File: src/rtl/neureka_binconv_column_bitserial.sv
`default_nettype none
// +--------------------------------------------------------------------------+
// | neureka_binconv_column_bitserial: bit-serial binconv column, shift-add   |
// | over weight slices, signed/offset modes, valid/ready result. Rev 1.0     |
// +--------------------------------------------------------------------------+
module neureka_binconv_column_bitserial #(
  parameter int COLUMN_SIZE = 9,
  parameter int QA_IN       = 8,
  parameter int QW_MAX      = 8,
  parameter int SUM_W       = QA_IN + $clog2(COLUMN_SIZE) + 1,
  parameter int ACC_W       = SUM_W + QW_MAX + 1,
  localparam int QW_W       = $clog2(QW_MAX + 1),
  localparam int BC_W       = $clog2(QW_MAX)
) (
  input  logic                         clk_i,
  input  logic                         rst_i,
  input  logic                         clear_i,
  input  logic                         start_i,
  input  logic [QW_W-1:0]              qw_i,
  input  logic                         signed_w_i,
  input  logic                         offset_mode_i,
  input  logic [3:0]                   offset_shift_i,
  input  logic [COLUMN_SIZE-1:0]       lane_en_i,
  input  logic                         act_valid_i,
  input  logic [COLUMN_SIZE*QA_IN-1:0] act_data_i,
  output logic                         act_ready_o,
  input  logic                         wt_valid_i,
  input  logic [COLUMN_SIZE-1:0]       wt_data_i,
  output logic                         wt_ready_o,
  output logic                         pres_valid_o,
  output logic [ACC_W-1:0]             pres_data_o,
  input  logic                         pres_ready_i,
  output logic                         busy_o,
  output logic [BC_W-1:0]              bit_cnt_o
);

  typedef enum logic [1:0] {S_IDLE = 2'd0, S_ACCUM = 2'd1, S_OUT = 2'd2} state_t;

  state_t                 r_state;
  logic [ACC_W-1:0]       r_acc;
  logic [BC_W-1:0]        r_bit_cnt;
  logic [BC_W-1:0]        r_qw_last;
  logic                   r_signed;
  logic                   r_offset;
  logic [3:0]             r_offset_shift;
  logic [COLUMN_SIZE-1:0] r_lane_en;

  logic [QW_W-1:0]        w_qw_eff;
  logic [BC_W-1:0]        w_qw_last;
  logic [COLUMN_SIZE-1:0] w_wbits;
  logic [SUM_W-1:0]       w_sum;
  logic [ACC_W-1:0]       w_term;
  logic [ACC_W-1:0]       w_acc_next;
  logic                   w_in_accum;
  logic                   w_is_msb;
  logic                   w_last;
  logic                   w_fire;

  // qw of 0 behaves as a single-bit job; oversize requests saturate at QW_MAX
  always_comb begin
    if (qw_i == '0)
      w_qw_eff = QW_W'(1);
    else if (qw_i > QW_W'(QW_MAX))
      w_qw_eff = QW_W'(QW_MAX);
    else
      w_qw_eff = qw_i;
    w_qw_last = BC_W'(w_qw_eff - QW_W'(1));
  end

  assign w_in_accum  = (r_state == S_ACCUM);
  assign w_is_msb    = (r_bit_cnt == r_qw_last);
  assign w_last      = r_offset | w_is_msb;
  assign act_ready_o = w_in_accum & (r_offset | wt_valid_i);
  assign wt_ready_o  = w_in_accum & ~r_offset & act_valid_i;
  assign w_fire      = w_in_accum & act_valid_i & (r_offset | wt_valid_i);

  always_comb begin
    w_wbits = r_offset ? {COLUMN_SIZE{1'b1}} : wt_data_i;
    w_sum   = '0;
    for (int i = 0; i < COLUMN_SIZE; i++) begin
      if (r_lane_en[i] & w_wbits[i])
        w_sum = w_sum + SUM_W'(act_data_i[i*QA_IN +: QA_IN]);
    end
    w_term = ACC_W'(w_sum) << r_bit_cnt;
    if (r_offset)
      w_acc_next = ACC_W'(w_sum) << r_offset_shift;
    else if (r_signed && w_is_msb)
      w_acc_next = r_acc - w_term;
    else
      w_acc_next = r_acc + w_term;
  end

  always_ff @(posedge clk_i) begin
    if (rst_i || clear_i) begin
      r_state        <= S_IDLE;
      r_acc          <= '0;
      r_bit_cnt      <= '0;
      r_qw_last      <= '0;
      r_signed       <= 1'b0;
      r_offset       <= 1'b0;
      r_offset_shift <= '0;
      r_lane_en      <= '0;
      pres_valid_o   <= 1'b0;
      pres_data_o    <= '0;
      busy_o         <= 1'b0;
    end else begin
      case (r_state)
        S_IDLE: begin
          if (start_i) begin
            r_qw_last      <= w_qw_last;
            r_signed       <= signed_w_i;
            r_offset       <= offset_mode_i;
            r_offset_shift <= offset_shift_i;
            r_lane_en      <= lane_en_i;
            r_acc          <= '0;
            r_bit_cnt      <= '0;
            r_state        <= S_ACCUM;
            busy_o         <= 1'b1;
          end
        end
        S_ACCUM: begin
          if (w_fire) begin
            r_acc     <= w_acc_next;
            r_bit_cnt <= r_bit_cnt + BC_W'(1);
            if (w_last) begin
              r_state      <= S_OUT;
              pres_valid_o <= 1'b1;
              pres_data_o  <= w_acc_next;
            end
          end
        end
        S_OUT: begin
          if (pres_ready_i) begin
            pres_valid_o <= 1'b0;
            r_state      <= S_IDLE;
            busy_o       <= 1'b0;
          end
        end
        default: begin
          r_state <= S_IDLE;
          busy_o  <= 1'b0;
        end
      endcase
    end
  end

  assign bit_cnt_o = r_bit_cnt;

endmodule
`default_nettype wire

File: config.mk
export PLATFORM = ihp-sg13g2
export DESIGN_NAME = neureka_binconv_column_bitserial
export DESIGN_NICKNAME = d
export VERILOG_FILES = /design/src/rtl/neureka_binconv_column_bitserial.sv
export SDC_FILE = /design/constraint.sdc
export NUM_CORES = 1
export LEC_CHECK = 0
export ABC_AREA = 1
export BUFFER_PORTS_ARGS = -buffer_cell sg13g2_buf_4
export CAP_MARGIN = 20
export CELL_PAD_IN_SITES_DETAIL_PLACEMENT = 0
export CELL_PAD_IN_SITES_GLOBAL_PLACEMENT = 1
export CORE_AREA = 24 24 250 253
export DETAILED_ROUTE_END_ITERATION = 7
export DIE_AREA = 0 0 274 277
export GPL_ROUTABILITY_DRIVEN = 0
export PLACE_DENSITY = 0.73
export REMOVE_ABC_BUFFERS = 1
export SYNTH_ARGS = -nofsm -noshare
export SYNTH_HDL_FRONTEND = slang
export SYNTH_SLANG_ARGS = --single-unit
File: constraint.sdc
create_clock -name clk_i -period 19 [get_ports clk_i]
set_input_delay 2.85 -clock clk_i [delete_from_list [all_inputs] [get_ports clk_i]]
set_output_delay 2.85 -clock clk_i [all_outputs]
set_load 0.005 [all_outputs]
File: ihp-sg13g2_excerpts/config.mk
# Excerpt of ihp-sg13g2/config.mk
# A value set with ?= is a default, which the design's own settings replace.
export DONT_USE_CELLS += \
sg13g2_lgcp_1 \
sg13g2_sighold \
sg13g2_slgcp_1 \
sg13g2_dfrbp_2
export IO_PLACER_V ?= Metal2
export IO_PLACER_H ?= Metal3
export MIN_ROUTING_LAYER    ?= Metal2
export MAX_ROUTING_LAYER    ?= Metal5
File: ihp-sg13g2_excerpts/tech.lef
# Excerpt of ihp-sg13g2/lef/sg13g2_tech.lef
LAYER Metal1
  TYPE ROUTING ;
  DIRECTION HORIZONTAL ;
  PITCH 0.42 ;
  WIDTH 0.16 ;
END Metal1
LAYER Metal2
  TYPE ROUTING ;
  DIRECTION VERTICAL ;
  PITCH 0.48 ;
  WIDTH 0.20 ;
END Metal2
LAYER Metal3
  TYPE ROUTING ;
  DIRECTION HORIZONTAL ;
  PITCH 0.42 ;
  WIDTH 0.20 ;
END Metal3
LAYER Metal4
  TYPE ROUTING ;
  DIRECTION VERTICAL ;
  PITCH 0.48 ;
  WIDTH 0.20 ;
END Metal4
LAYER Metal5
  TYPE ROUTING ;
  DIRECTION HORIZONTAL ;
  PITCH 0.42 ;
  WIDTH 0.20 ;
END Metal5
# Excerpt of ihp-sg13g2/lef/sg13g2_stdcell.lef
SITE CoreSite
  CLASS CORE ;
  SIZE 0.48 BY 3.78 ;
END CoreSite
File: ihp-sg13g2_excerpts/setRC.tcl
# Excerpt of ihp-sg13g2/setRC.tcl
# kohm/um and pF/um, for estimates until the routed wires are extracted.
set_layer_rc -layer Metal2 -resistance 2.53519E-03 -capacitance 1.69121E-04
set_layer_rc -layer Metal3 -resistance 1.54329E-03 -capacitance 1.82832E-04
set_layer_rc -layer Metal4 -resistance 6.31424E-04 -capacitance 1.66454E-04
set_layer_rc -layer Metal5 -resistance 6.84051E-04 -capacitance 8.57431E-05
set_wire_rc -signal -resistance 2.07259E-03 -capacitance 1.73072E-04
set_wire_rc -clock -resistance 2.48603E-03 -capacitance 1.44812E-04
File: ihp-sg13g2_excerpts/cells.lib
/* An excerpt, not the whole library; the values are those that the flow read. Cells: for some kinds
   of gate, the type with the most instances after synthesis of the first run. Some cells of the
   worst setup path after synthesis of the first run are included. Some of that path's arcs have
   their delay table, with only the index points near the path's slews and loads. Of an arc's
   conditions, only those that set its delay on the path are kept. Further tables are examples, with
   their first few index points only. Everything else is left out. */
/* ihp-sg13g2/lib/sg13g2_stdcell_typ_1p20V_25C.lib */
library (sg13g2_stdcell_typ_1p20V_25C) {
  delay_model : table_lookup;
  capacitive_load_unit (1,pf);
  leakage_power_unit : "1pW";
  time_unit : "1ns";
  voltage_unit : "1V";
  nom_temperature : 25;
  nom_voltage : 1.2;
  operating_conditions (sg13g2_stdcell_typ_1p20V_25C) {
    process : 1;
    temperature : 25;
    voltage : 1.2;
  }
  power_lut_template (POWER_7x7ds1) {
    variable_1 : input_transition_time;
    variable_2 : total_output_net_capacitance;
  }
  lu_table_template (TIMING_DELAY_7x7ds1) {
    variable_1 : input_net_transition;
    variable_2 : total_output_net_capacitance;
  }
  cell (sg13g2_a21oi_1) {
    area : 9.072;
    cell_leakage_power : 114.477;
    pin (Y) {
      direction : "output";
      function : "!((A1*A2)+B1)";
    }
    pin (A1) {
      direction : "input";
      capacitance : 0.00301392;
    }
    pin (A2) {
      direction : "input";
      capacitance : 0.00304949;
    }
    pin (B1) {
      direction : "input";
      capacitance : 0.00287829;
    }
  }
  cell (sg13g2_buf_4) {
    area : 14.5152;
    pin (X) {
      direction : "output";
      function : "A";
      timing () {
        related_pin : "A";
        timing_sense : positive_unate;
        timing_type : combinational;
        cell_rise (TIMING_DELAY_7x7ds1) {
          index_1 ("0.0186, 0.0966, 0.174");
          index_2 ("0.001, 0.0936");
          values ( \
            "0.0708627, 0.146472", \
            "0.112562, 0.189354", \
            "0.142069, 0.221334" \
          );
        }
      }
    }
    pin (A) {
      direction : "input";
      capacitance : 0.00370215;
    }
  }
  cell (sg13g2_inv_1) {
    area : 5.4432;
    cell_leakage_power : 63.0032;
    pin (Y) {
      direction : "output";
      function : "!(A)";
    }
    pin (A) {
      direction : "input";
      capacitance : 0.00286745;
    }
  }
  cell (sg13g2_nand2_1) {
    area : 7.2576;
    cell_leakage_power : 81.2456;
    pin (Y) {
      direction : "output";
      function : "!(A*B)";
      internal_power () {
        related_pin : "B";
        rise_power (POWER_7x7ds1) {
          index_1 ("0.0186, 0.0966, 0.174");
          index_2 ("0.001, 0.0234, 0.039");
          values ( \
            "0.00191815, 0.00206323, 0.00203896", \
            "0.00176814, 0.00192937, 0.00193448", \
            "0.00188254, 0.00186873, 0.00190522" \
          );
        }
      }
    }
    pin (A) {
      direction : "input";
      capacitance : 0.00288593;
    }
    pin (B) {
      direction : "input";
      capacitance : 0.00297812;
    }
  }
  cell (sg13g2_nand2_2) {
    area : 10.8864;
    pin (Y) {
      direction : "output";
      function : "!(A*B)";
      timing () {
        related_pin : "A";
        timing_sense : negative_unate;
        timing_type : combinational;
        cell_fall (TIMING_DELAY_7x7ds1) {
          index_1 ("0.0186, 0.0966");
          index_2 ("0.001, 0.0468");
          values ( \
            "0.027759, 0.128487", \
            "0.0486642, 0.169885" \
          );
        }
      }
    }
    pin (A) {
      direction : "input";
      capacitance : 0.00559162;
    }
    pin (B) {
      direction : "input";
      capacitance : 0.00571313;
    }
  }
  cell (sg13g2_nor2_1) {
    area : 7.2576;
    cell_leakage_power : 82.9235;
    pin (Y) {
      direction : "output";
      function : "!(A+B)";
    }
    pin (A) {
      direction : "input";
      capacitance : 0.00304068;
    }
    pin (B) {
      direction : "input";
      capacitance : 0.00291906;
    }
  }
  cell (sg13g2_nor2b_2) {
    area : 12.7008;
    pin (Y) {
      direction : "output";
      function : "!(A+!B_N)";
      timing () {
        related_pin : "A";
        timing_sense : negative_unate;
        timing_type : combinational;
        cell_fall (TIMING_DELAY_7x7ds1) {
          index_1 ("0.0186, 0.0966, 0.174");
          index_2 ("0.001, 0.0468");
          values ( \
            "0.0200522, 0.0762119", \
            "0.0392955, 0.122412", \
            "0.0494213, 0.157155" \
          );
        }
      }
    }
    pin (A) {
      direction : "input";
      capacitance : 0.00567165;
    }
    pin (B_N) {
      direction : "input";
      capacitance : 0.00268047;
    }
  }
  cell (sg13g2_o21ai_1) {
    area : 9.072;
    cell_leakage_power : 126.64;
    pin (Y) {
      direction : "output";
      function : "!((A1+A2)*B1)";
      timing () {
        related_pin : "A2";
        timing_sense : negative_unate;
        timing_type : combinational;
        cell_rise (TIMING_DELAY_7x7ds1) {
          index_1 ("0.0186, 0.0966");
          index_2 ("0.001, 0.0234, 0.039");
          values ( \
            "0.0584838, 0.216364, 0.323736", \
            "0.0878974, 0.251992, 0.359716" \
          );
        }
      }
    }
    pin (A1) {
      direction : "input";
      capacitance : 0.00337155;
    }
    pin (A2) {
      direction : "input";
      capacitance : 0.0033406;
    }
    pin (B1) {
      direction : "input";
      capacitance : 0.00320963;
    }
  }
  cell (sg13g2_xnor2_1) {
    area : 14.5152;
    pin (Y) {
      direction : "output";
      function : "!(A^B)";
      timing () {
        related_pin : "B";
        timing_sense : positive_unate;
        timing_type : combinational;
        when : "A";
        cell_rise (TIMING_DELAY_7x7ds1) {
          index_1 ("0.0186, 0.0966, 0.174");
          index_2 ("0.001, 0.0234, 0.039");
          values ( \
            "0.0680719, 0.134896, 0.177704", \
            "0.100331, 0.168662, 0.211868", \
            "0.121679, 0.190904, 0.234317" \
          );
        }
      }
    }
    pin (A) {
      direction : "input";
      capacitance : 0.00562179;
    }
    pin (B) {
      direction : "input";
      capacitance : 0.00508831;
    }
  }
}
# After elaboration in Yosys (flattened, before gate mapping)
# Index checks and enable logic that the tools add are counted.
[word_totals] mem_count=0 ff_bits=69 ram_bits=0 latchBits=0 elab_cells=94 output_inout_bits=29 romBits=0 in_bits=107
[classes] n_reduce_logical=12 order_cmp=1 eq_ne=7 mux=31 n_div=0 bitwise_logic=18 multipliers=0 add_sub_neg=12 n_shift=2
[ops] operator="$add A13 B8 Y13" count=8
[ops] operator="$mux W13" count=8
[ops] operator="$mux W22" count=4
[ops] operator="$pmux W22 S2" count=1
[ops] operator="$add A22 B22 Y22" count=1
[ops] operator="$shl A13 B3 Y22" count=1
[ops] operator="$shl A13 B4 Y22" count=1
[ops] operator="$sub A22 B22 Y22" count=1
[ops] operator="$and A1 B1 Y1" count=14
[ops] operator="$mux W3" count=4
[ops] operator="$mux W9" count=1
[ops] operator="$reduce_and A3 Y1" count=3
[ops] operator="$mux W2" count=4
[ops] operator="$mux W8" count=1
[ops] operator="$reduce_and A4 Y1" count=2
[ops] operator="$pmux W2 S3" count=1
[ops] operator="$pmux W3 S2" count=1
[ops] operator="$gt A4 B4 Y1 const B" count=1
[ops] operator="$logic_not A4 Y1" count=1
[ops] operator="$mux W1" count=4
[ops] operator="$ne A2 B1 Y1 const B" count=2
[ops] operator="$ne A2 B2 Y1 const B" count=2
[ops] operator="$reduce_bool A2 Y1" count=2
[ops] operator="$add A3 B1 Y3 const B" count=1
[ops] operator="12 further kinds" count=14

# Logic depth before layout (Yosys ltp)
# Gate-level depths: netlist of the first run.
[logic_depth] ltp_word=25 depth_mapped=89 mapped_depth_nobuf=83

# Worst setup path before layout of the first run
# No wires, ideal clock.
[synth_path] kind="input-to-reg" startpoint="input port wt_data_i[0]" endpoint="register pres_data_o[21]" cell_stages=77 setup_time_ns=0.118 arrival_ns=8.116 path_buffers=9 path_slack_ns=10.766 t_required_ns=18.882 path_cell_list="nor2_2 -> nor2b_2 -> buf_8 -> nand3_1 -> buf_4 -> nand3_1 -> nand3_1 -> buf_4 -> nand2_2 -> nand2_2 -> nand3_1 -> nand3_1 -> buf_4 -> nand3_1 -> inv_2 -> a21oi_2 -> o21ai_1 -> nand2_1 -> [41 not listed] -> nand2_2 -> nand2_2 -> nor2b_2 -> nand2_2 -> a21oi_2 -> nand2_2 -> o21ai_1 -> nand2_1 -> xor2_1 -> xnor2_1 -> nand3_1 -> nand2_2 -> nand4_1 -> nand2_1 -> nand2_2 -> nor2b_2 -> nor3_2 -> nor2b_2"
[synth_between] elab_chain_cells=23 elab_cells_between_ends=25 cone_classes="add/sub: 10; shift: 2; mux: 12; bitwise: 1"
[synth_rtl] item="start: declaration" line="28" rtl="input logic [COLUMN_SIZE-1:0] wt_data_i,"
[synth_rtl] item="$mux W9 *" line="78" rtl="w_wbits = r_offset ? {COLUMN_SIZE{1'b1}} : wt_data_i;"
[synth_rtl] item="$and A1 B1 Y1 *" line="81" rtl="if (r_lane_en[i] & w_wbits[i])"
[synth_rtl] item="$mux W8 *" line="81"
[synth_rtl] item="$add A13 B8 Y13" line="82" rtl="w_sum = w_sum + SUM_W'(act_data_i[i*QA_IN +: QA_IN]);"
[synth_rtl] item="$mux W13 *" line="81"
[synth_rtl] item="$add A13 B8 Y13" line="82"
[synth_rtl] item="$mux W13 *" line="81"
[synth_rtl] item="$add A13 B8 Y13" line="82"
[synth_rtl] item="[7 not listed]"
[synth_rtl] item="$add A13 B8 Y13" line="82"
[synth_rtl] item="$mux W13 *" line="81"
[synth_rtl] item="$add A13 B8 Y13" line="82"
[synth_rtl] item="$mux W13 *" line="81"
[synth_rtl] item="$shl A13 B3 Y22" line="84" rtl="w_term = ACC_W'(w_sum) << r_bit_cnt;"
[synth_rtl] item="$add A22 B22 Y22 / $sub A22 B22 Y22 (equally long branches)" line="90, 88"
[synth_rtl] item="$mux W22" line="87" rtl="else if (r_signed && w_is_msb)"
[synth_rtl] item="$mux W22 *" line="85" rtl="if (r_offset)"
[synth_rtl] item="end signal: assignment" line="128" rtl="pres_data_o <= w_acc_next;"
[synth_rtl] item="end: declaration" line="31" rtl="output logic [ACC_W-1:0] pres_data_o,"
# Every way passes the cells marked *; elsewhere a longest branch is shown, timed or not.
# A chain may end at the register's enable or synchronous reset.

# Final worst setup path of the first run
[layout_path] startpoint="input port wt_data_i[1]" endpoint="register pres_data_o[21]"
[layout_between] elab_chain_cells=21 elab_cells_between_ends=23 cone_classes="add/sub: 9; shift: 2; mux: 11; bitwise: 1"
[layout_rtl] item="$mux W9 *" line="78"
[layout_rtl] item="$and A1 B1 Y1 *" line="81"
[layout_rtl] item="$mux W13 *" line="81"
[layout_rtl] item="$add A13 B8 Y13" line="82"
[layout_rtl] item="$mux W13 *" line="81"
[layout_rtl] item="$add A13 B8 Y13" line="82"
[layout_rtl] item="$mux W13 *" line="81"
[layout_rtl] item="$add A13 B8 Y13" line="82"
[layout_rtl] item="[5 not listed]"
[layout_rtl] item="$add A13 B8 Y13" line="82"
[layout_rtl] item="$mux W13 *" line="81"
[layout_rtl] item="$add A13 B8 Y13" line="82"
[layout_rtl] item="$mux W13 *" line="81"
[layout_rtl] item="$shl A13 B3 Y22" line="84"
[layout_rtl] item="$add A22 B22 Y22 / $sub A22 B22 Y22 (equally long branches)" line="90, 88"
[layout_rtl] item="$mux W22" line="87"
[layout_rtl] item="$mux W22 *" line="85"
# Marks and branches as above.

# The excerpt's cells in the synthesized netlist of the first run
[synth_cells_by_type] lib_cell="nand2_1" count=438 area_um2=3178.8
[synth_cells_by_type] lib_cell="inv_1" count=203 area_um2=1105.0
[synth_cells_by_type] lib_cell="nand2_2" count=179 area_um2=1948.7
[synth_cells_by_type] lib_cell="a21oi_1" count=111 area_um2=1007.0
[synth_cells_by_type] lib_cell="o21ai_1" count=106 area_um2=961.6
[synth_cells_by_type] lib_cell="nor2_1" count=101 area_um2=733.0
[synth_cells_by_type] lib_cell="xnor2_1" count=43 area_um2=624.2
[synth_cells_by_type] lib_cell="buf_4" count=19 area_um2=275.8
[synth_cells_by_type] lib_cell="nor2b_2" count=5 area_um2=63.5
[synth_cells_by_type] lib_cell="other types (27)" count=713 area_um2=10205.7
[synth_cells_by_type] lib_cell="all cells" count=1918 area_um2=20103.2

# Worst setup path after synthesis of the first run, arc by arc
# No wires, ideal clock.
[synth_launch] kind="input-to-reg" input_arrival_ns=2.8500
[synth_arcs] lib_cell="nor2_2" pins="B to Y" edge_in_out="fall to rise" in_slew_ns=0.0000 fanout=3 output_load_pF=0.0117 cell_delay_ns=0.0573
[synth_arcs] lib_cell="nor2b_2" pins="A to Y" edge_in_out="rise to fall" in_slew_ns=0.0658 fanout=1 output_load_pF=0.0084 cell_delay_ns=0.0434
[synth_arcs] lib_cell="buf_8" pins="A to X" edge_in_out="fall to fall" in_slew_ns=0.0311 fanout=10 output_load_pF=0.0338 cell_delay_ns=0.0806
[synth_arcs] lib_cell="nand3_1" pins="A to Y" edge_in_out="fall to rise" in_slew_ns=0.0285 fanout=1 output_load_pF=0.0039 cell_delay_ns=0.0371
[synth_arcs] lib_cell="buf_4" pins="A to X" edge_in_out="rise to rise" in_slew_ns=0.0317 fanout=4 output_load_pF=0.0153 cell_delay_ns=0.0896
[synth_arcs] lib_cell="nand3_1" pins="C to Y" edge_in_out="rise to fall" in_slew_ns=0.0332 fanout=2 output_load_pF=0.0058 cell_delay_ns=0.0910
[synth_arcs] lib_cell="nand3_1" pins="B to Y" edge_in_out="fall to rise" in_slew_ns=0.0750 fanout=1 output_load_pF=0.0039 cell_delay_ns=0.0590
[synth_arcs] lib_cell="buf_4" pins="A to X" edge_in_out="rise to rise" in_slew_ns=0.0436 fanout=4 output_load_pF=0.0144 cell_delay_ns=0.0953
[synth_arcs] lib_cell="nand2_2" pins="A to Y" edge_in_out="rise to fall" in_slew_ns=0.0329 fanout=2 output_load_pF=0.0110 cell_delay_ns=0.0544
[synth_arcs] lib_cell="nand2_2" pins="A to Y" edge_in_out="fall to rise" in_slew_ns=0.0470 fanout=2 output_load_pF=0.0058 cell_delay_ns=0.0351
[synth_arcs] lib_cell="nand3_1" pins="A to Y" edge_in_out="rise to fall" in_slew_ns=0.0275 fanout=1 output_load_pF=0.0028 cell_delay_ns=0.0582
[synth_arcs] lib_cell="nand3_1" pins="A to Y" edge_in_out="fall to rise" in_slew_ns=0.0521 fanout=1 output_load_pF=0.0039 cell_delay_ns=0.0450
[synth_arcs] lib_cell="[53 not listed]"
[synth_arcs] lib_cell="o21ai_1" pins="A2 to Y" edge_in_out="fall to rise" in_slew_ns=0.0467 fanout=3 output_load_pF=0.0111 cell_delay_ns=0.1410
[synth_arcs] lib_cell="nand2_1" pins="A to Y" edge_in_out="rise to fall" in_slew_ns=0.1461 fanout=1 output_load_pF=0.0050 cell_delay_ns=0.0842
[synth_arcs] lib_cell="xor2_1" pins="B to X" edge_in_out="fall to rise" in_slew_ns=0.0630 fanout=3 output_load_pF=0.0106 cell_delay_ns=0.1240
[synth_arcs] lib_cell="xnor2_1" pins="B to Y" edge_in_out="rise to rise" in_slew_ns=0.1175 fanout=2 output_load_pF=0.0054 cell_delay_ns=0.1195
[synth_arcs] lib_cell="nand3_1" pins="C to Y" edge_in_out="rise to fall" in_slew_ns=0.0891 fanout=2 output_load_pF=0.0080 cell_delay_ns=0.1245
[synth_arcs] lib_cell="nand2_2" pins="A to Y" edge_in_out="fall to rise" in_slew_ns=0.0932 fanout=3 output_load_pF=0.0118 cell_delay_ns=0.0592
[synth_arcs] lib_cell="nand4_1" pins="A to Y" edge_in_out="rise to fall" in_slew_ns=0.0477 fanout=2 output_load_pF=0.0057 cell_delay_ns=0.1049
[synth_arcs] lib_cell="nand2_1" pins="A to Y" edge_in_out="fall to rise" in_slew_ns=0.1032 fanout=1 output_load_pF=0.0057 cell_delay_ns=0.0630
[synth_arcs] lib_cell="nand2_2" pins="A to Y" edge_in_out="rise to fall" in_slew_ns=0.0496 fanout=2 output_load_pF=0.0055 cell_delay_ns=0.0467
[synth_arcs] lib_cell="nor2b_2" pins="B_N to Y" edge_in_out="fall to fall" in_slew_ns=0.0377 fanout=1 output_load_pF=0.0054 cell_delay_ns=0.0848
[synth_arcs] lib_cell="nor3_2" pins="C to Y" edge_in_out="fall to rise" in_slew_ns=0.0268 fanout=1 output_load_pF=0.0058 cell_delay_ns=0.0706
[synth_arcs] lib_cell="nor2b_2" pins="A to Y" edge_in_out="rise to fall" in_slew_ns=0.0751 fanout=1 output_load_pF=0.0014 cell_delay_ns=0.0347
[synth_path_end] arrival_ns=8.1156 t_required_ns=18.8819 path_slack_ns=10.7663

==> impl_metrics.ini, run 1 <==
[pwr]
power_leakage_nw = 1830
swShare_pct = 33.0
peakVddDrop_v = 0.00130
pwr-share-seq_pct = 32.8
intPower_w = 0.000414
power.density_mw_per_mm2 = 27.8
p_clk_share_pct = 30.2
pwr-share-comb_pct = 37.1
switchingPower_w = 0.000205

[placed_design]
port_buffers = 135
dp_hpwl_mm = 39.9
pre_cts_slack_ns = 9.62

[global_routing]
antenna_found_initial = 0
grt_start_max_net_pins = 17
grt_first_pass_wirelength_mm = 74.1
gr-total-overflow = 0
grt_pass1_vias = 12500
grtUsageTotal_pct = 7.97

[cts]
cts.sinks = 69
insertion_delay_ns = 0.30
tritoncts = done
post_cts.repair.setup_buffers = 0
clock-root-buffer = buf_8
post_cts_resized = 0
path_clk_slew_ns = 0.03
cts_buffers = 17
hold_buffers = 0
htree_levels = 4
clock_path_buffers = 2

[detailed_routing]
wirelength_mm = 45.8
wl_metal3_mm = 23.2
wl_per_cell_um = 21.6
drc_errors = 0
wl_metal2_mm = 22.2
num_vias = 11920
viasPerCell = 5.61
wl_metal4_um = 399
ant_nets = 0
drt_first_pass_iters = 4
dr.first_iter.drc_count = 494
highest_layer = Metal4

[worst_setup_path]
cp.arrival_ns = 9.31
r2r-start = r_offset
crit_top_cell = nand3_1
critical-path-slowest-cell = o21ai_1
crit_type = input pin to flop
r2r-end = pres_data_o[21]
startpoint_type = input pin
crit_end = pres_data_o[21]
max_stage_delay_ns = 0.31
rrSetupSlack_ns = 12.08
critPathMaxFanout = 7
endpoint_kind = flop
cp.required_ns = 19.18
rr_worst_depth = 62
critPathLaunch = wt_data_i[1]

[timing]
slew_violations = 0
tns_ns = 0
postLayoutSetupSlackWorst_ns = 9.87
fanout_violations = 1
worst_pin_slew_ns = 0.613
period_needed_ns = 9.13
finalSetupViolCount = 0
post-route-period-util_pct = 48.0
hold_violations = 0
fmax_mhz = 110
relSlewSlack_pct = 75.5
whs_ns = 0.299
skew_ns = 0.0159
rsz0062_at_grt = false

[outcome]
status = finished with violations
violations = fanout limit

[logic_synthesis]
ys_ff_latch = 69
synth_ff_type = dfrbpq_1
synth_area_leaders = nand3_1 (17%), dfrbpq_1 (17%), nand2_1 (16%)
synth_top_area_share_pct = 16.8
seq_area_frac_synth_pct = 16.8
synth_most_common_cell = nand2_1
yosysWarnings = 1
avgSynthCellArea_um2 = 10.5
ys_top_cells_by_count = nand2_1 (438), nand3_1 (373), inv_1 (203)
yosysUniqueCellTypes = 36
syn-cell-area_mm2 = 0.0201
netlist_instances = 1918
synth_area_leader_cell = nand3_1

[floorplanning]
fp-row-count = 59
num_tap_cells = 0
initial_core_util_pct = 40.0
die_area_mm2 = 0.0759
die_w_um = 274
io_pins = 136
dieHeight_um = 277
core_area_mm2 = 0.0503

[run]
drv_cap = 0

[finish]
n_fill_cell = 3348
antenna_cells = 0
area_growth_pct = 11.1
final_nets = 2222
drive_gt1_share_pct = 19.2

[hold_path]
hold-path-cell-count = 2
hp-class = flop to flop
## sequential cells by signal, indices dropped and copies added (netlist names)
register,count
bit_cnt_o,3
busy_o,1
pres_data_o,22
pres_valid_o,1
r_acc,22
r_lane_en,9
r_offset,1
r_offset_shift,4
r_qw_last,3
r_signed,1
r_state,2
## per-layer routing
metal / vias to the layer above / global-route usage [%]
Metal5: - / 0
Metal1: 6550 / -
Metal3: 87 / 15.0
Metal2: 5283 / 17.1
Metal4: 0 / 0
## cell type report
type / count / area [µm²] / area share, %
Clock buffer: 17 / 749 / 3.35
Clock inverter: 11 / 59.9 / 0.268
Inverter: 235 / 1380 / 6.20
Multi-Input combinational cell: 1513 / 13800 / 61.6
Sequential cell: 69 / 3380 / 15.1
Tie cell: 69 / 501 / 2.24
Timing Repair Buffer: 210 / 2500 / 11.2
## power by group through the flow
stage / registers (W) / logic (W) / clock network (W)
detailed placement: 0.000205 / 0.000229 / 0
global placement: 0.000205 / 0.000226 / 0
global route: 0.000203 / 0.000262 / 0.000197
CTS: 0.000203 / 0.000230 / 0.000190
floorplan: 0.000205 / 0.000168 / 0
finish: 0.000203 / 0.000230 / 0.000187
## worst min-delay path by stage
stage	startpoint	to	slack, ns
CTS	r_acc[2]	r_acc[2]	0.30
finish	r_acc[4]	r_acc[4]	0.30
floorplan	r_signed	r_signed	0.27
global route	r_acc[4]	r_acc[4]	0.32
detailed placement	r_acc[2]	r_acc[2]	0.29
global placement	r_acc[2]	r_acc[2]	0.29
## through the flow
step	instances	power, W	util, %	instance area [µm²]
2_1_floorplan	1886	0.000373	-	19000
6_report	2124	0.000620	44.4	22300
3_5_place_dp	2096	0.000434	42.8	21500
4_1_cts	2124	0.000623	44.4	22300
5_1_grt	2124	0.000662	44.4	22300
3_3_place_gp	2096	0.000431	42.8	21500
## cells by family (layout without fill, tap and decap cells)
logic type / after synthesis / count (layout) / synth area share, %
other: 1 / 69 / 0.0361
multiplexers: 4 / 4 / 0.361
AND/OR/NAND/NOR: 1187 / 1187 / 51.0
XOR/XNOR: 58 / 58 / 4.19
flip-flops: 69 / 69 / 16.8
AO/OA/AOI/OAI: 264 / 264 / 12.9
buffers and inverters: 335 / 473 / 14.7
## layout by cell type (no fill, tap or decap), drive strengths merged, types with 13 or more instances in the layout
cell / count
nor2: 115
nand2b: 25
dfrbpq: 69
tiehi: 69
a21oi: 128
inv: 246
buf: 227
o21ai: 106
nand3: 373
a21o: 13
xor2: 15
xnor2: 43
nor2b: 23
nand2: 617
## worst max-delay path, delay by kind of cell
family | cells | cell delay, ns
buffers and inverters | 4 | 0.43
AOI/OAI and AO/OA | 9 | 1.44
and+or+nand+nor | 49 | 4.48
xor gates and xnor gates | 1 | 0.12
Power figures use the tool's default switching activity.
==> inputs of run 2 (changes only) <==
Settings changed: ABC_AREA 1 to 0, CORE_AREA 24 24 250 253 to 24 24 281 284, DIE_AREA 0 0 274 277 to 0 0 305 308, PLACE_DENSITY 0.73 to 0.7.
Clock period 19 ns to 8.4 ns, I/O delays scaled along.
==> run 2 against run 1 <==
Against the previous run:
- the run still ends with fanout limit unresolved
- wire length increased by 48%
- synthesized cell count is 23% higher
- first-iteration DRC count rose by 130%
- combinational power up 140%
==> impl_metrics.ini, run 2 <==
[outcome]
status = finished with violations
violations = fanout limit

[worst_setup_path]
crit_type = input pin to flop
max_stage_delay_ns = 0.27
crit_top_cell = a221oi_1
critical-path-slowest-cell = or4_1
critPathMaxFanout = 8
endpoint_kind = flop
cp_top_family = compound AO/OA/AOI/OAI gates
worst-path-buf-inv = 9
cp.arrival_ns = 8.20
startpoint_type = input pin
cp.required_ns = 8.55

[logic_synthesis]
avgSynthCellArea_um2 = 11.1
synth_top_area_share_pct = 13.0
synth_ff_type = dfrbpq_1
ys_ff_latch = 69
ys_top_cells_by_count = nand2_1 (241), nor2_1 (235), buf_1 (212)
yosysUniqueCellTypes = 43
synth_area_leaders = dfrbpq_1 (13%), nand2_1 (6.7%), a21oi_1 (6.6%)
netlist_instances = 2356
yosysWarnings = 1
synth_most_common_cell = nand2_1
seq_area_frac_synth_pct = 13.0
synth_area_leader_cell = dfrbpq_1
syn-cell-area_mm2 = 0.0261

[cts]
insertion_delay_ns = 0.29
cts_buffers = 17
clock_path_buffers = 2
path_clk_slew_ns = 0.03
tritoncts = done
clock-root-buffer = buf_8
cts.sinks = 69
htree_levels = 4
hold_buffers = 0

[timing]
period_needed_ns = 8.05
fmax_mhz = 124
worst_pin_slew_ns = 0.659
slew_violations = 0
relSlewSlack_pct = 73.7
fanout_violations = 1
hold_violations = 0
finalSetupViolCount = 0
skew_ns = 0.00581
post-route-period-util_pct = 95.8

[pwr]
power_leakage_nw = 2430
peakVddDrop_v = 0.00215
power.density_mw_per_mm2 = 49.0

[floorplanning]
initial_core_util_pct = 39.5
core_area_mm2 = 0.0660
io_pins = 136
die_area_mm2 = 0.0939
fp-row-count = 68
die_w_um = 305
dieHeight_um = 308
num_tap_cells = 0

[placed_design]
dp_hpwl_mm = 56.2
dp.cells = 2412
dpl_cell_area_mm2 = 0.0268
port_buffers = 135

[run]
drv_cap = 0

[global_routing]
grt_pass1_vias = 15594
grt_first_pass_wirelength_mm = 102
grtUsageTotal_pct = 8.94
grt_start_max_net_pins = 17
antenna_found_initial = 0
gr-total-overflow = 0

[detailed_routing]
viasPerCell = 6.50
dr.first_iter.drc_count = 1132
wl_per_cell_um = 26.4
drc_errors = 0
drt_first_pass_iters = 5
ant_nets = 0
num_vias = 16675
wirelength_mm = 67.6

[finish]
ff_latch_area_mm2 = 0.00338
final_nets = 2665
layout_commonest_cell = buf_1
area_growth_pct = 10.6
instances_no_fill = 2567
fin_area_mm2 = 0.0288
drive_gt1_share_pct = 11.4
reg_top3 = pres_data_o: 22 flops, r_acc: 22 flops, r_lane_en: 9 flops
multiInputGateArea_mm2 = 0.0191
n_fill_cell = 4337
final_cell_mix = buf_1 (260), nand2_1 (240), nor2_1 (232)
antenna_cells = 0

[hold_path]
hp-class = flop to flop
-- run 2: changes by cell type in the layout (fill, tap and decap cells not counted), sizes merged, moves of 52 or more --
cell	previous run	this run
nor2	115	242
a21o	13	76
nor4	1	58
xnor2	43	95
buf	227	468
nand3	373	113
nand2	617	249
nor3	12	101
o21ai	106	181
inv	246	112
mux2	4	63
a21oi	128	203
and2	8	66
-- run 2: kinds of logic (layout without fill, tap and decap cells) --
logic type,Yosys count,after routing,synth area share (%)
simple gates,1092,1092,38.5
xor+xnor,128,128,7.13
mux,67,67,4.98
buf+inv,437,580,14.1
compound gates,562,562,22.4
flops,69,69,13.0
other cells,1,69,0.0278
-- run 2: final cells by class --
type	count	area share [%]
Multi-Input combinational cell	1849	66.4
Timing Repair Buffer	451	15.4
Sequential cell	69	11.7
Clock buffer	17	2.60
Inverter	101	1.96
Tie cell	69	1.74
Clock inverter	11	0.208
-- run 2: worst register-to-register path: cells and delay by family, from the launching register on --
family,cells,stage delay (ns)
AOI/OAI and AO/OA,17,2.53
and+or+nand+nor,12,1.75
buffers and inverters,10,1.36
xor gates and xnor gates,6,0.94
muxes,3,0.57
DFF,1,0.29
-- run 2: metrics by stage --
stage / utilization [%] / hold slack, ns / TNS [ns] / total power, W / worst slack (ns)
3_5_place_dp: 40.6 / 0.282 / -1.29 / 0.000969 / -0.242
2_1_floorplan: - / 0.263 / 0 / 0.000800 / 0.0407
3_3_place_gp: 40.6 / 0.278 / -0.513 / 0.000965 / -0.107
4_1_cts: 41.9 / 0.290 / 0 / 0.00139 / 0.0639
5_1_grt: 43.7 / 0.312 / -0.482 / 0.00149 / -0.104
6_report: 43.7 / 0.286 / 0 / 0.00141 / 0.350
-- run 2: metal layers --
metal | global-route usage (%) | wire, µm | vias up
Metal1 | - | - | 8514
Metal2 | 21.8 | 34700 | 7695
Metal3 | 14.6 | 30400 | 464
Metal4 | 0.0549 | 2490 | 2
Metal5 | 0 | 8 | -
-- run 2: worst paths after layout --
check | startpoint | slack [ns] | cells past startpoint | to
max reg2reg | r_offset | 0.86 | 48 | r_acc[21]
min | r_acc[5] | 0.29 | 2 | r_acc[5]
max | wt_data_i[0] | 0.35 | 48 | r_acc[21]
min reg2reg | r_acc[5] | 0.29 | 2 | r_acc[5]
-- run 2: power breakdown --
group          switching [W]  internal [W]  total [W]
registers         0.00000368      0.000451   0.000455
logic               0.000320      0.000222   0.000542
clock network       0.000125      0.000289   0.000415
-- run 2: timing repair --
item                                    4_1_cts  5_1_grt
gates resized for setup                       0       48
setup buffers                                 0      127
endpoints found under the setup margin        0       16
==> inputs of run 3 (changes only) <==
Settings changed: CORE_AREA 24 24 281 284 to 24 24 259 262, DIE_AREA 0 0 305 308 to 0 0 283 286, PLACE_DENSITY 0.7 to 0.82.
==> run 3 against run 2 <==
Against the previous run:
- the run still ends with fanout limit unresolved
- sequential power hardly changed
- cell area is 0.94% lower
- critical path depth is 1 higher
- non-clock buffer count is 23 lower
- first-iteration DRC count is 0.53% lower
- combinational power is 2% higher
- wire length is 2.4% lower
- maximum frequency is 0.56% lower
- global-route usage is 1.1 points higher
- hold slack better by 0.011 ns
- worst setup slack worse by 0.045 ns
- die area is 14% lower
- largest cell class unchanged
==> impl_metrics.ini, run 3 (synthesized netlist as in run 2, its figures left out) <==
[worst_setup_path]
cp.arrival_ns = 8.27
crit_type = input pin to flop
worst-path-buf-inv = 10
startpoint_type = input pin
critical-path-slowest-cell = xnor2_1
critPathMaxFanout = 8
max_stage_delay_ns = 0.22
endpoint_kind = flop
cp.required_ns = 8.57
cp_top_family = compound AO/OA/AOI/OAI gates

[detailed_routing]
num_vias = 16825
wl_metal2_mm = 32.1
wl_metal3_mm = 30.5
viasPerCell = 6.61
ant_nets = 0
wl_per_cell_um = 25.9
wirelength_mm = 66.0
drc_errors = 0
drt_first_pass_iters = 5
wl_metal4_mm = 3.30
dr.first_iter.drc_count = 1126

[cts]
tritoncts = done
clock-root-buffer = buf_8
htree_levels = 4
insertion_delay_ns = 0.30
cts_buffers = 17
cts.sinks = 69
hold_buffers = 0
clock_path_buffers = 2
path_clk_slew_ns = 0.03

[floorplanning]
core_area_mm2 = 0.0550
io_pins = 136
die_w_um = 283
initial_core_util_pct = 47.4
die_area_mm2 = 0.0809
fp-row-count = 62
num_tap_cells = 0
dieHeight_um = 286

[finish]
finish.utilization_pct = 51.9
fin_area_mm2 = 0.0285
reg_top3 = pres_data_o: 22 flops, r_acc: 22 flops, r_lane_en: 9 flops
n_fill_cell = 3437
multiInputGateArea_mm2 = 0.0191
layout_commonest_cell = buf_1
final_nets = 2642
final_cell_mix = buf_1 (248), nand2_1 (240), nor2_1 (234)
ff_latch_area_mm2 = 0.00338
drive_gt1_share_pct = 10.5
antenna_cells = 0
area_growth_pct = 9.52

[timing]
skew_ns = 0.0137
period_needed_ns = 8.10
worst_pin_slew_ns = 0.591
relSlewSlack_pct = 76.4
hold_violations = 0
fmax_mhz = 124
finalSetupViolCount = 0
slew_violations = 0
tns_ns = 0
post-route-period-util_pct = 96.4
fanout_violations = 1

[global_routing]
grtUsageTotal_pct = 10.1
grt_first_pass_wirelength_mm = 99.4
grt_start_max_net_pins = 17
antenna_found_initial = 0
gr-total-overflow = 0
grt_pass1_vias = 15590

[outcome]
violations = fanout limit
status = finished with violations

[pwr]
power_leakage_nw = 1760
power_w = 0.00142
peakVddDrop_v = 0.00198
power.density_mw_per_mm2 = 49.6

[placed_design]
dpl_cell_area_mm2 = 0.0266
port_buffers = 135
dp_hpwl_mm = 54.3

[hold_path]
hp-class = flop to flop

[run]
drv_cap = 0
[run 3: changes by cell type in the layout (fill, tap and decap cells not counted), moves of 3 or more]
cell,delta
a21oi_1,+3
a21o_1,+3
buf_2,-9
and2_2,-3
a21o_2,-3
a21oi_2,-3
and2_1,+3
buf_1,-12
[run 3: area by class of cell]
type / count / area share, %
clock buffer: 17 / 2.62
clock inverter: 11 / 0.210
inverter: 101 / 1.98
multi-input combinational: 1849 / 66.8
sequential: 69 / 11.8
tie: 69 / 1.75
timing repair buffer: 428 / 14.8
[run 3: timing repair]
action	in CTS	in global routing
endpoints found under the hold margin	0	0
pin swaps	8	79
gates resized for setup	0	28
setup buffers	10	114
endpoints found under the setup margin	8	18
[run 3: per-layer routing]
layer,global-route usage [%],part of all wire [%],vias up
Metal1,-,-,8459
Metal2,24.2,49,7690
Metal3,16.8,46,662
Metal4,0.0319,5.0,14
Metal5,0,0.15,-
[run 3: per-stage QoR]
stage	hold slack, ns	std cells	setup slack [ns]
5_1_grt	0.309	2544	-0.166
4_1_cts	0.296	2430	0.00603
3_3_place_gp	0.287	2392	-0.237
6_report	0.297	2544	0.305
2_1_floorplan	0.263	2088	0.0407
3_5_place_dp	0.288	2392	-0.487
[run 3: worst register-to-register path: cells and delay by family, from the launching register on]
family          cells  stage delay, ns
simple gates       12            1.76
buf+inv            10            1.39
compound gates     16            2.19
mux                 4            0.81
xor+xnor            7            1.03
flops               1            0.40
[run 3: path summary, 6_finish.rpt]
check	end	start	depth (start not counted)	slack [ns]
hold reg to reg	r_acc[21]	r_acc[21]	2	0.30
setup reg to reg	pres_data_o[20]	r_offset	49	0.72
hold / removal	r_acc[21]	r_acc[21]	2	0.30
setup / recovery	pres_data_o[20]	wt_data_i[0]	49	0.30
[run 3: report_power, final]
part | total (W) | switching (W) | internal [W]
logic | 0.000551 | 0.000330 | 0.000221
registers | 0.000455 | 0.00000390 | 0.000451
clock network | 0.000411 | 0.000121 | 0.000289
